**src/rtl/ifid_skid_reg_pkg.sv**
```systemverilog
// Shared pipeline-register package.
// Holds the default field widths and the bubble instruction used by the
// IF/ID register and its ID/EX, EX/MEM and MEM/WB successors, plus the
// occupancy encoding for the two-entry skid registers.
package ifid_skid_reg_pkg;

  localparam int          PIPE_INSWIDTH = 32;
  localparam int          PIPE_AWIDTH   = 32;
  // MIPS sll $0,$0,0: the canonical bubble.
  localparam logic [31:0] PIPE_NOP_INS  = 32'h0000_0000;

  // Encoded as {skid_valid, main_valid} so each flag is a single state bit.
  typedef enum logic [1:0] {
    ST_EMPTY = 2'b00,
    ST_ONE   = 2'b01,
    ST_FULL  = 2'b11
  } skid_state_e;

endpackage

```
**src/rtl/ifid_skid_reg.sv**
```systemverilog
// IF/ID pipeline register with a one-entry skid buffer (capacity 2).
// The main register drives the ID stage; the skid register catches the
// entry accepted in the cycle ID stalls, so in_ready can be a pure flop
// output with no combinational path from out_ready.
//
// Ports:
//   clk        rising-edge clock
//   rst_n      asynchronous active-low reset
//   flush      drop all held and incoming entries (redirect)
//   in_valid   IF presents {insin, pcnextin}
//   in_ready   block can accept an entry this cycle (registered)
//   insin      fetched instruction
//   pcnextin   PC+4 of the fetched instruction
//   out_valid  ID is offered {insout, pcnextout}
//   out_ready  ID accepts the entry (low = stall)
//   insout     offered instruction, NOP_INS when out_valid=0
//   pcnextout  offered PC+4, holds its last value when out_valid=0
module ifid_skid_reg
  import ifid_skid_reg_pkg::*;
#(
  parameter int                  INSWIDTH = PIPE_INSWIDTH,
  parameter int                  AWIDTH   = PIPE_AWIDTH,
  parameter logic [INSWIDTH-1:0] NOP_INS  = INSWIDTH'(PIPE_NOP_INS)
) (
  input  logic                clk,
  input  logic                rst_n,
  input  logic                flush,
  input  logic                in_valid,
  output logic                in_ready,
  input  logic [INSWIDTH-1:0] insin,
  input  logic [AWIDTH-1:0]   pcnextin,
  output logic                out_valid,
  input  logic                out_ready,
  output logic [INSWIDTH-1:0] insout,
  output logic [AWIDTH-1:0]   pcnextout
);

  skid_state_e         state_q, state_d;
  logic [INSWIDTH-1:0] main_ins_q, main_ins_d;
  logic [AWIDTH-1:0]   main_pc_q, main_pc_d;
  logic [INSWIDTH-1:0] skid_ins_q, skid_ins_d;
  logic [AWIDTH-1:0]   skid_pc_q, skid_pc_d;

  logic main_valid;
  logic skid_valid;
  logic in_xfer;
  logic out_xfer;

  assign main_valid = (state_q != ST_EMPTY);
  assign skid_valid = (state_q == ST_FULL);

  // Both handshake outputs come straight from the state flops.
  assign in_ready  = ~skid_valid;
  assign out_valid = main_valid;

  assign in_xfer  = in_valid & in_ready;
  assign out_xfer = main_valid & out_ready;

  // Bubble on the instruction field only; PC+4 keeps its last value.
  assign insout    = main_valid ? main_ins_q : NOP_INS;
  assign pcnextout = main_pc_q;

  always_comb begin
    state_d    = state_q;
    main_ins_d = main_ins_q;
    main_pc_d  = main_pc_q;
    skid_ins_d = skid_ins_q;
    skid_pc_d  = skid_pc_q;

    if (flush) begin
      // Redirect wins over everything; data registers keep their contents
      // so pcnextout still holds its last value.
      state_d = ST_EMPTY;
    end else begin
      case (state_q)
        ST_EMPTY: begin
          if (in_xfer) begin
            state_d    = ST_ONE;
            main_ins_d = insin;
            main_pc_d  = pcnextin;
          end
        end
        ST_ONE: begin
          case ({in_xfer, out_xfer})
            2'b11: begin
              main_ins_d = insin;
              main_pc_d  = pcnextin;
            end
            2'b01: state_d = ST_EMPTY;
            2'b10: begin
              // ID stalled while IF delivered: park the new entry.
              state_d    = ST_FULL;
              skid_ins_d = insin;
              skid_pc_d  = pcnextin;
            end
            default: ;
          endcase
        end
        ST_FULL: begin
          if (out_xfer) begin
            state_d    = ST_ONE;
            main_ins_d = skid_ins_q;
            main_pc_d  = skid_pc_q;
          end
        end
        default: state_d = ST_EMPTY;
      endcase
    end
  end

  always_ff @(posedge clk or negedge rst_n) begin
    if (!rst_n) begin
      state_q    <= ST_EMPTY;
      main_ins_q <= '0;
      main_pc_q  <= '0;
      skid_ins_q <= '0;
      skid_pc_q  <= '0;
    end else begin
      state_q    <= state_d;
      main_ins_q <= main_ins_d;
      main_pc_q  <= main_pc_d;
      skid_ins_q <= skid_ins_d;
      skid_pc_q  <= skid_pc_d;
    end
  end

endmodule
```
**config.mk**
```make
export PLATFORM = asap7
export DESIGN_NAME = ifid_skid_reg
export DESIGN_NICKNAME = d
export VERILOG_FILES = /design/src/rtl/ifid_skid_reg_pkg.sv /design/src/rtl/ifid_skid_reg.sv
export SDC_FILE = /design/constraint.sdc
export NUM_CORES = 1
export LEC_CHECK = 0
export CAP_MARGIN = 20
export CORE_MARGIN = 1
export CORE_UTILIZATION = 60
export CORNER = BC
export CTS_BUF_LIST = BUFx2_ASAP7_75t_R BUFx4_ASAP7_75t_R BUFx8_ASAP7_75t_R
export DETAILED_ROUTE_END_ITERATION = 8
export DONT_BUFFER_PORTS = 1
export PLACE_DENSITY = 0.78
export SYNTH_ARGS = -nofsm -noshare
export SYNTH_HDL_FRONTEND = slang
export SYNTH_SLANG_ARGS = --single-unit
export TNS_END_PERCENT = 10
```
**constraint.sdc**
```tcl
# times in ps, capacitances in fF
create_clock -name clk -period 350 [get_ports clk]
set_input_delay 17.5 -clock clk [delete_from_list [all_inputs] [get_ports clk]]
set_output_delay 17.5 -clock clk [all_outputs]
set_load 10 [all_outputs]
```
# Word level (Yosys, flattened, before mapping)
# Index checks and enable logic that the tools add are counted.
# word_totals
reg_bits	130
out_inout_bits	66
input_bits	69
# classes
reduce_logical	6
bitwise_logic	4
n_mux	14
n_eq_ne	11
# ops
cell	n
32-bit 2-to-1 mux	7
32-bit case mux with 3 select lines	2
2-bit equality test, second input constant	3
2-bit 2-to-1 mux	3
2-bit case mux with 3 select lines	1
3-bit AND reduction	2
5-bit AND reduction	1
2-bit by 1-bit equality test with 1-bit output, second input constant	2
2-bit by 1-bit != test with 1-bit output, second input constant	2
4-bit by 3-bit != test with 1-bit output, second input constant	1
2-bit case mux with 2 select lines	1
3-bit by 2-bit != test with 1-bit output, second input constant	1
3-bit != test, second input constant	1
3-bit nonzero test	1
1-bit bitwise AND	2
2-bit logical NOT	1
2-bit != test, second input constant	1
1-bit NOT	2
2-bit nonzero test	1

# Depth between registers and ports, before layout
# Gate-level depths: netlist of the first run.
# logic_depth
depth_word	7
mapped_depth	7

# Least setup slack after synthesis of the first run
# OpenSTA, ideal clock, no wires.
# synth_timing
kind	reg-to-output
startpoint	register state_q[0]
endpoint	output port in_ready
t_required_ps	332.5
slack_ps	180.5
n_path_buf	2
arrival_ps	152.0
stages_incl_launch_ff	5
cell_sequence	DFFASRHQNx1 -> NOR2x1 -> BUFx3 -> BUFx2 -> INVx1
# synth_between
elab_chain_len	2
# synth_rtl
element	line_no	text
start, declared	ifid_skid_reg.sv:38	skid_state_e state_q, state_d;
start signal, assigned	ifid_skid_reg.sv:119	state_q <= state_d;
2-bit equality test	ifid_skid_reg.sv:50	assign skid_valid = (state_q == ST_FULL);
1-bit NOT	ifid_skid_reg.sv:53	assign in_ready = ~skid_valid;
end, declared	ifid_skid_reg.sv:29	output logic in_ready,
# No other way between the ends.

# Worst setup path in the final report of the first run
# layout_timing
startpoint	register state_q[1]
endpoint	output port insout[3]
# layout_between
elab_chain_len	2
# layout_rtl
element	line_no	text
2-bit nonzero test	ifid_skid_reg.sv:49	assign main_valid = (state_q != ST_EMPTY);
32-bit 2-to-1 mux	ifid_skid_reg.sv:60	assign insout = main_valid ? main_ins_q : NOP_INS;
end, declared	ifid_skid_reg.sv:34	output logic [INSWIDTH-1:0] insout,
# No other way between the ends.

==> impl_results.md, run 1 <==
- Run status: completed
- Filler cell count: 680
- H-Tree Depth: 4
- Fin Setup TNS: 0 ps
- Leakage: 59.6 nW
- Initial drt markers: ~190
- CTS root buffer: BUFx4
- Ant diodes: 0
- R2R depth: 6
- # setup viols final: 0
- Synth Instances: 648
- Post-synthesis sequential area ratio: 0.499
- Fin crit period: 293 ps
- R2r setup slk: 97 ps
- Initial Util: 0.610
- Slew HR: 0.0325
- Die Width: between 10 and 15 microns
- Pin count of the biggest net entering global routing: 105
- Reg2reg start: state_q[0]
- Avg WL per Cell: 1.86 microns
- Worst vdd ir: 4290 uV
- Finished Layout Cells: 1,141
- Critical-path cell list: AND2x2, NOR2x1
- RSZ-0062 raised after global routing: no
- CP max stage delay: 68 ps
- Critical Path Start: state_q[1]
- Max Fclk: 3410 MHz
- DR pass1 iterations: 4
- Fin. Hold Viols: 0
- Dpl cells: roughly 830
- Row cnt: 47
- Commonest non-fill, non-tap cell in the layout: BUFx2
- Final WL: roughly 2100 microns
- Reg clk slew, reported paths: 12 ps
- I/O Buffers: 0
- Total grt overflow: 0
- Layout area overhead: 28.5%
- Die height: 14.8 microns
- Sink Count: 130
- Nets@finish: 1,105
- Die footprint: 220 sq um
- Power Total: roughly 1.9 mW
- GP Congestion: around 0.57
- CP Launch Type: register
- Vias in the first global route: about 6,600
- Tot GR Track Use: 0.109
- ANT nets after route: 0
- Reg-to-reg endpoint: skid_pc_q[5]
- Tightest Pin Transition: 310 ps
- Most frequent cells in the layout: BUFx2 (286), NOR2x1 (161), DFFASRHQNx1 (130), TIEHIx1 (130), AO21x1 (74)
- FF+latch count, synth: 130
- CP Max Fanout: 33
- Crit path max-delay cell type: AND2x2
- Max Cap Viol: 0
- CP required: 333 ps
- Crit. End Element: primary output
- Worst-Skew Late Latency: 56 ps
- IO Count: about 140
- Worst setup path endpoint: insout[3]
- Crit Path Class: register to primary output
- Cell Pwr Density: 14,800 nW/um^2
- CTS tree: built
- DP Wirelength: 1140 microns
- Skew final: 3.55 ps
- Arr. time, crit path: 276 ps
- Synth Warn #: 1
- Post-synthesis cell type count: 19
- Clock tree buffer depth: 2
- Post-layout util: 0.784
- Tcrit/Tclk final: 0.838
- Core footprint: around 160 sq um
- Via/cell ratio: 6.55
- Routed vias: 7,475
- Share of cells above drive strength 1: 0.428
- Slew Viols, Final: 0
- Residual DRC: 0
- HP Class: primary input to register
- First-pass GRT wire length: 3190 microns
- Mapped Area: ~99 sq um
- Synthesized area per cell: ~0.15 sq um
- CTS buffer count: 17
[area by class of cell]
cell class              instances  area [sq um]  area share
multi-input cells             427          41.2       0.325
repair buffers                293          22.2       0.175
flip-flops and latches        130          49.3       0.389
inverters                      37          1.63      0.0129
clock inverters                 7         0.408     0.00322
well taps                      94          2.74      0.0216
clock buffers                  23          3.65      0.0287
tie cells                     130          5.69      0.0448
[state kept, by name (all words and copies together) (netlist names)]
register	count
pcnextout	32
skid_ins_q	32
state_q	2
skid_pc_q	32
main_ins_q	32
[per-stage QoR]
stage	setup slack (ps)	hold slack (ps)	area, sq um
4_1_cts	63.0	-27.9	119
2_1_floorplan	181	0.597	104
6_report	56.7	3.47	127
3_3_place_gp	130	8.48	102
5_1_grt	49.3	0.0372	127
3_5_place_dp	125	8.47	102
[power by group]
group          switching (mW)  leakage (nW)  internal (mW)
combinational           0.344          40.7          0.297
sequential             0.0909          15.6          0.670
clock                   0.203          3.33          0.269
[metal layers]
metal  GRT usage  part of all wire  wire (microns)
M7             0                 0               0
M6             0                 0               0
M5        0.0464             0.047             100
M4        0.0305              0.10             218
M3         0.223              0.53            1120
M2         0.236              0.32             677
[cell usage after synthesis]
cell type    instances  area [sq um]
BUFx3                7         0.612
BUFx12f              7          1.84
AO21x2              56          5.72
NOR2x1             163          14.3
AOI21x1             65          7.58
AND4x2               1         0.117
TIEHIx1              1        0.0437
BUFx4f              11          1.28
INVx1               36          1.57
AND2x2               1        0.0875
BUFx6f              12          1.75
BUFx2               16          1.17
OR3x1                1        0.0875
AO21x1              74          6.47
INVx2                1        0.0583
OAI21x1              1         0.117
DFFASRHQNx1        130          49.3
OA21x2              64          6.53
NAND2x1              1        0.0875
[worst max-delay path, delay by kind of cell, from the launching register on]
family           cells  cell delay, ps
flip-flops           1              63
AND/OR/NAND/NOR      2             132
[how the worst min path moves through the flow]
stage,startpoint,endpoint,slack (ps),cells after the start
6_report,insin[28],skid_ins_q[28],3,4
2_1_floorplan,rst_n,main_ins_q[0],0.6,0
3_3_place_gp,rst_n,skid_ins_q[2],8,0
4_1_cts,in_valid,state_q[0],-28,3
3_5_place_dp,rst_n,pcnextout[4],8,0
5_1_grt,insin[27],skid_ins_q[27],0.04,4
[repair_timing]
action / 4_1_cts / 5_1_grt
hold buffers: 173 / 111
setup buffers: 0 / 0
hold endpoints to repair: 260 / 101
[cell families after synthesis]
kind of cell,share of synthesized area
AO/OA/AOI/OAI,0.268
AND/OR/NAND/NOR,0.148
flip-flops,0.499
buffers and inverters,0.0839
other,0.000443
No activity file was read; power rests on OpenSTA's default activity.
==> run 2: changes to the inputs <==
--- a/config.mk
+++ b/config.mk
@@ -7,12 +7,12 @@
 export LEC_CHECK = 0
 export CAP_MARGIN = 20
 export CORE_MARGIN = 1
-export CORE_UTILIZATION = 60
+export CORE_UTILIZATION = 59
 export CORNER = BC
 export CTS_BUF_LIST = BUFx2_ASAP7_75t_R BUFx4_ASAP7_75t_R BUFx8_ASAP7_75t_R
 export DETAILED_ROUTE_END_ITERATION = 8
 export DONT_BUFFER_PORTS = 1
-export PLACE_DENSITY = 0.78
+export PLACE_DENSITY = 0.8
 export SYNTH_ARGS = -nofsm -noshare
 export SYNTH_HDL_FRONTEND = slang
 export SYNTH_SLANG_ARGS = --single-unit
==> constraint.sdc (replaced) <==
# times in ps, capacitances in fF
create_clock -name clk -period 240 [get_ports clk]
set_input_delay 12 -clock clk [delete_from_list [all_inputs] [get_ports clk]]
set_output_delay 12 -clock clk [all_outputs]
set_load 10 [all_outputs]
==> run 2 against run 1 <==
Effect of this change:
- the run now ends with max-slew violations, negative setup slack unresolved
- first-iteration DRC count increased by 29%
- critical path depth increased by 1
- flip-flop and latch count unchanged
- power increased by 52%
- hold slack got worse by 0.78 ps
- largest cell class unchanged
==> impl_results.md, run 2 (same netlist as run 1, synthesis figures left out) <==
- Tot GR Track Use: 0.117
- Core footprint: 163 sq um
- Critical-path cell list: NOR2x2, BUFx24, INVx2
- DP Wirelength: approximately 1200 microns
- Tcrit/Tclk final: 1.11
- Nets@finish: roughly 1,200
- Fin. Hold Viols: 0
- Worst vdd ir: 6370 uV
- Filler cell count: 648
- Sink Count: 130
- Residual DRC: 0
- Leakage: 64.1 nW
- Max Fclk: 3750 MHz
- Crit Path Class: register to primary output
- DP Area: 105 sq um
- Worst-Skew Late Latency: just under 60 ps
- Tightest Pin Transition: 340 ps
- CP Max Fanout: 79
- Switching power: approximately 1.0 mW
- Avg WL per Cell: 1.95 microns
- Skew final: slightly above 4 ps
- Reg clk slew, reported paths: 13 ps
- Layout area overhead: 33.7%
- # setup viols final: 6
- Share of cells above drive strength 1: 0.458
- Routed wl M4: 269 microns
- Crit path max-delay cell type: DFFASRHQNx1
- First-pass GRT wire length: 3410 microns
- Vias in the first global route: 6,891
- CP top delay family: buffers and inverters
- Crit. End Element: primary output
- Final Instance Area: ~130 sq um
- DRT M2 WL: roughly 740 microns
- CTS buffer count: 17
- Max Cap Viol: 0
- Final setup margin: -27.0 ps
- Int Pwr: 1.84 mW
- H-Tree Depth: 4
- Die Width: between 10 and 15 microns
- I/O Buffers: 0
- Initial drt markers: 242
- Commonest non-fill, non-tap cell in the layout: BUFx2
- Failing checks: max-slew violations, negative setup slack
- DR pass1 iterations: 4
- CP Launch Type: register
- Initial Util: 0.605
- Slew HR: -0.0631
- ANT nets after route: 0
- Net Sw Frac: 0.353
- Fin crit period: 267 ps
- Total grt overflow: 0
- Logic pwr share: 0.348
- Die height: 14.9 microns
- CP max stage delay: 56 ps
- Post-layout util: 0.809
- Final WL: 2330 microns
- Sequential Power Share: 0.391
- Routed wire length on M3: 1230 microns
- CTS root buffer: BUFx4
- CTS tree: built
- Routed vias: 7,909
- CP required: about 230 ps
- HP Class: primary input to register
- Die footprint: 223 sq um
- GP Congestion: 0.565
- Setup WS pre-CTS: 45.7 ps
- Slew Viols, Final: 36
- Ant diodes: 0
- Pin count of the biggest net entering global routing: roughly 130
- Arr. time, crit path: 255 ps
- Power Total: 2.85 mW
- Crit path buf inv count: 2
- IO Count: 135
- Run status: finished, violations left
- Cell Pwr Density: 21,600 nW/um^2
- Most frequent cells in the layout: BUFx2 (295), NOR2x1 (161), DFFASRHQNx1 (130), TIEHIx1 (130), AO21x1 (73)
- Clock tree buffer depth: 2
- Clock share of power: 0.261
- Row cnt: 47
- Via/cell ratio: 6.62
-- run 2: worst register-to-register path: cells and delay by family, from the launching register on --
kind	cells	stage delay, ps
and+or+nand+nor	2	91
buffers and inverters	3	58
DFF	1	56
AOI/OAI and AO/OA	2	26
-- run 2: path summary, 6_finish.rpt --
| kind | startpoint | endpoint | slack [ps] | cells after the start |
|---|---|---|---|---|
| max | state_q[1] | in_ready | -27 | 3 |
| min | flush | pcnextout[18] | 3 | 5 |
| max reg2reg | state_q[1] | pcnextout[19] | -6 | 7 |
| min reg2reg | skid_ins_q[17] | main_ins_q[17] | 49 | 2 |
| max in group asynchronous | rst_n | skid_ins_q[2] | 108 | 6 |
| min in group asynchronous | rst_n | pcnextout[4] | 11 | 6 |
-- run 2: power groups by stage --
stage / Combinational (mW) / Clock [mW] / Sequential (mW)
2_1_floorplan: 0.685 / 0 / 1.10
3_3_place_gp: 0.727 / 0 / 1.11
4_1_cts: 0.929 / 0.743 / 1.11
5_1_grt: 1.02 / 0.773 / 1.12
3_5_place_dp: 0.736 / 0 / 1.12
6_report: 0.992 / 0.745 / 1.11
-- run 2: layout make-up --
cell class / count / area [sq um] / share of cell area
Tie cell: 130 / 5.69 / 0.0431
Clock inverter: 12 / 0.991 / 0.00752
Inverter: 37 / 1.65 / 0.0125
Timing Repair Buffer: 345 / 26.9 / 0.204
Multi-Input combinational cell: 427 / 41.2 / 0.313
Tap cell: 94 / 2.74 / 0.0208
Clock buffer: 20 / 3.43 / 0.0260
Sequential cell: 130 / 49.3 / 0.374
-- run 2: per-layer routing --
| metal | track usage | up-vias | share of wire |
|---|---|---|---|
| M1 | - | 2877 | - |
| M2 | 0.249 | 4270 | 0.32 |
| M3 | 0.246 | 654 | 0.53 |
| M4 | 0.0412 | 108 | 0.12 |
| M5 | 0.0352 | 0 | 0.039 |
| M6 | 0 | 0 | 0 |
| M7 | 0 | - | 0 |
-- run 2: timing repair --
item / in CTS / in global routing
hold buffers: 181 / 116
setup buffers: 2 / 0
endpoints found under the hold margin: 260 / 106
endpoints found under the setup margin: 17 / 14
-- run 2: per-stage QoR --
step	hold slack (ps)	setup TNS, ps	std cells
after floorplan	-4.90	0	777
after global placement	2.95	0	864
after detailed placement	2.96	0	864
after CTS	-34.5	0	1079
after global routing	0.505	-2.95	1195
final	2.70	-41.8	1195
==> run 3: changes to the inputs <==
--- a/config.mk
+++ b/config.mk
@@ -13,6 +13,7 @@
 export DETAILED_ROUTE_END_ITERATION = 8
 export DONT_BUFFER_PORTS = 1
 export PLACE_DENSITY = 0.8
+export RECOVER_POWER = 50
 export SYNTH_ARGS = -nofsm -noshare
 export SYNTH_HDL_FRONTEND = slang
 export SYNTH_SLANG_ARGS = --single-unit
==> run 3 against run 2 <==
Effect of this change:
- the flow finishes with violations (max-capacitance violations, max-slew violations, negative setup slack)
- final cell count stayed put
- via count stayed put
- sequential share of layout area about the same
- global-route usage is the same
- power about the same
- hold slack did not move
- clock power about the same
- first-iteration DRC count unchanged
- sequential power hardly changed
- combinational power is essentially flat
- core utilization is 0.11 points lower
- worst setup slack is the same
- critical path type unchanged
- critical endpoint unchanged
- largest cell class unchanged
==> impl_results.md, run 3 (same netlist as run 1, synthesis figures left out) <==
- Run status: finished, violations left
- Failing checks: max-capacitance violations, max-slew violations, negative setup slack
- Reg clk slew, reported paths: ~13 ps
- Total grt overflow: 0
- Filler cell count: 648
- Nets@finish: 1,157
- Die footprint: around 220 sq um
- Initial Util: 0.605
- H-Tree Depth: 4
- CP Launch Type: register
- Tcrit/Tclk final: 1.11
- Crit path max-delay cell type: DFFASRHQNx1
- GP Congestion: between 0.5 and 0.6
- Final setup margin: -27.0 ps
- DR pass1 iterations: 4
- GRT M4 Usage: 0.0412
- GR peak layer: M2
- Ant diodes: 0
- Row cnt: 47
- M2 GRT Util: 0.249
- CP required: 228 ps
- Leakage: approximately 64 nW
- Slew HR: -0.687
- Fin crit period: 267 ps
- Worst-Skew Late Latency: about 59 ps
- # setup viols final: 6
- Fin Setup TNS: -41.8 ps
- Sink Count: 130
- Fin. Hold Viols: 0
- Residual DRC: 0
- Cell Pwr Density: 21,700 nW/um^2
- Critical-path cell list: NOR2x2, BUFx24, INVx2
- CP Max Fanout: 79
- Die height: 14.9 microns
- Arr. time, crit path: 255 ps
- Finished Layout Cells: 1,195
- Share of cells above drive strength 1: 0.458
- Routed vias: 7,909
- Via/cell ratio: about 6.6
- Commonest non-fill, non-tap cell in the layout: BUFx2
- CP max stage delay: 56 ps
- Slew Viols, Final: between 100 and 150
- Crit Path Class: register to primary output
- Max Cap Viol: 1
- Core footprint: 163 sq um
- CTS buffer count: 17
- Layout area overhead: 33.5%
- Register area: 49.3 sq um
- HP Class: primary input to register
- ANT nets after route: 0
- Pin count of the biggest net entering global routing: around 130
- Vias in the first global route: 6,891
- Grt M3 use: 0.246
- Hold_ws: 2.70 ps
- Worst vdd ir: 6380 uV
- CTS root buffer: BUFx4
- Initial drt markers: 242
- Avg WL per Cell: 1.95 microns
- Multi-input logic area: 41.2 sq um
- Max Fclk: 3750 MHz
- Most frequent cells in the layout: BUFx2 (296), NOR2x1 (161), DFFASRHQNx1 (130), TIEHIx1 (130), AO21x1 (73)
- Tightest Pin Transition: 540 ps
- Final WL: around 2300 microns
- Die Width: 14.9 microns
- DP Wirelength: roughly 1200 microns
- Dpl cells: 864
- I/O Buffers: 0
- Tot GR Track Use: 0.117
- Setup WS pre-CTS: 45.7 ps
- Power Total: 2.85 mW
- CTS tree: built
- Crit. End Element: primary output
- Clock tree buffer depth: 2
- First-pass GRT wire length: 3410 microns
- Skew final: 4.08 ps
- IO Count: 135
==> run 3: final timing paths <==
| path | from | to | slack [ps] | depth (start not counted) |
|---|---|---|---|---|
| hold reg to reg | skid_ins_q[17] | main_ins_q[17] | 49 | 2 |
| max in group asynchronous | rst_n | skid_ins_q[2] | 14 | 6 |
| setup reg to reg | state_q[1] | pcnextout[19] | -6 | 7 |
| setup / recovery | state_q[1] | in_ready | -27 | 3 |
| min in group asynchronous | rst_n | pcnextout[4] | 12 | 6 |
| hold / removal | flush | pcnextout[18] | 3 | 5 |
==> run 3: where the power goes <==
part           internal, mW  switching (mW)
sequential            0.981           0.137
combinational         0.471           0.519
clock                 0.395           0.350
total                  1.85            1.01
==> run 3: per-stage QoR <==
step                area (sq um)   util
floorplan                    104      -
global placement             105  0.646
detailed placement           105  0.646
CTS                          123  0.756
global route                 132  0.808
finish                       132  0.808
==> run 3: timing repair <==
item	in CTS	in global routing
setup buffers	2	0
setup endpoints to repair	17	14
hold buffers	181	116
endpoints found under the hold margin	260	106
==> run 3: routing by layer <==
layer,vias up,part of all wire,wire [microns]
M1,2877,-,-
M2,4270,0.32,737
M5,0,0.039,91
M4,108,0.12,269
M3,654,0.53,1230
M6,0,0,0
M7,-,0,0
==> run 3: area by class of cell <==
cell class | count | share of cell area
clock inverter | 12 | 0.00753
tap | 94 | 0.0208
timing repair buffer | 345 | 0.203
multi-input combinational | 427 | 0.313
inverter | 37 | 0.0125
sequential | 130 | 0.374
tie | 130 | 0.0432
clock buffer | 20 | 0.0260
==> run 3: critical path, delay by kind of cell, from the launching register on <==
kind                   cells  cell delay, ps
DFF                        1              56
and+or+nand+nor            1              17
buffers and inverters      2              75
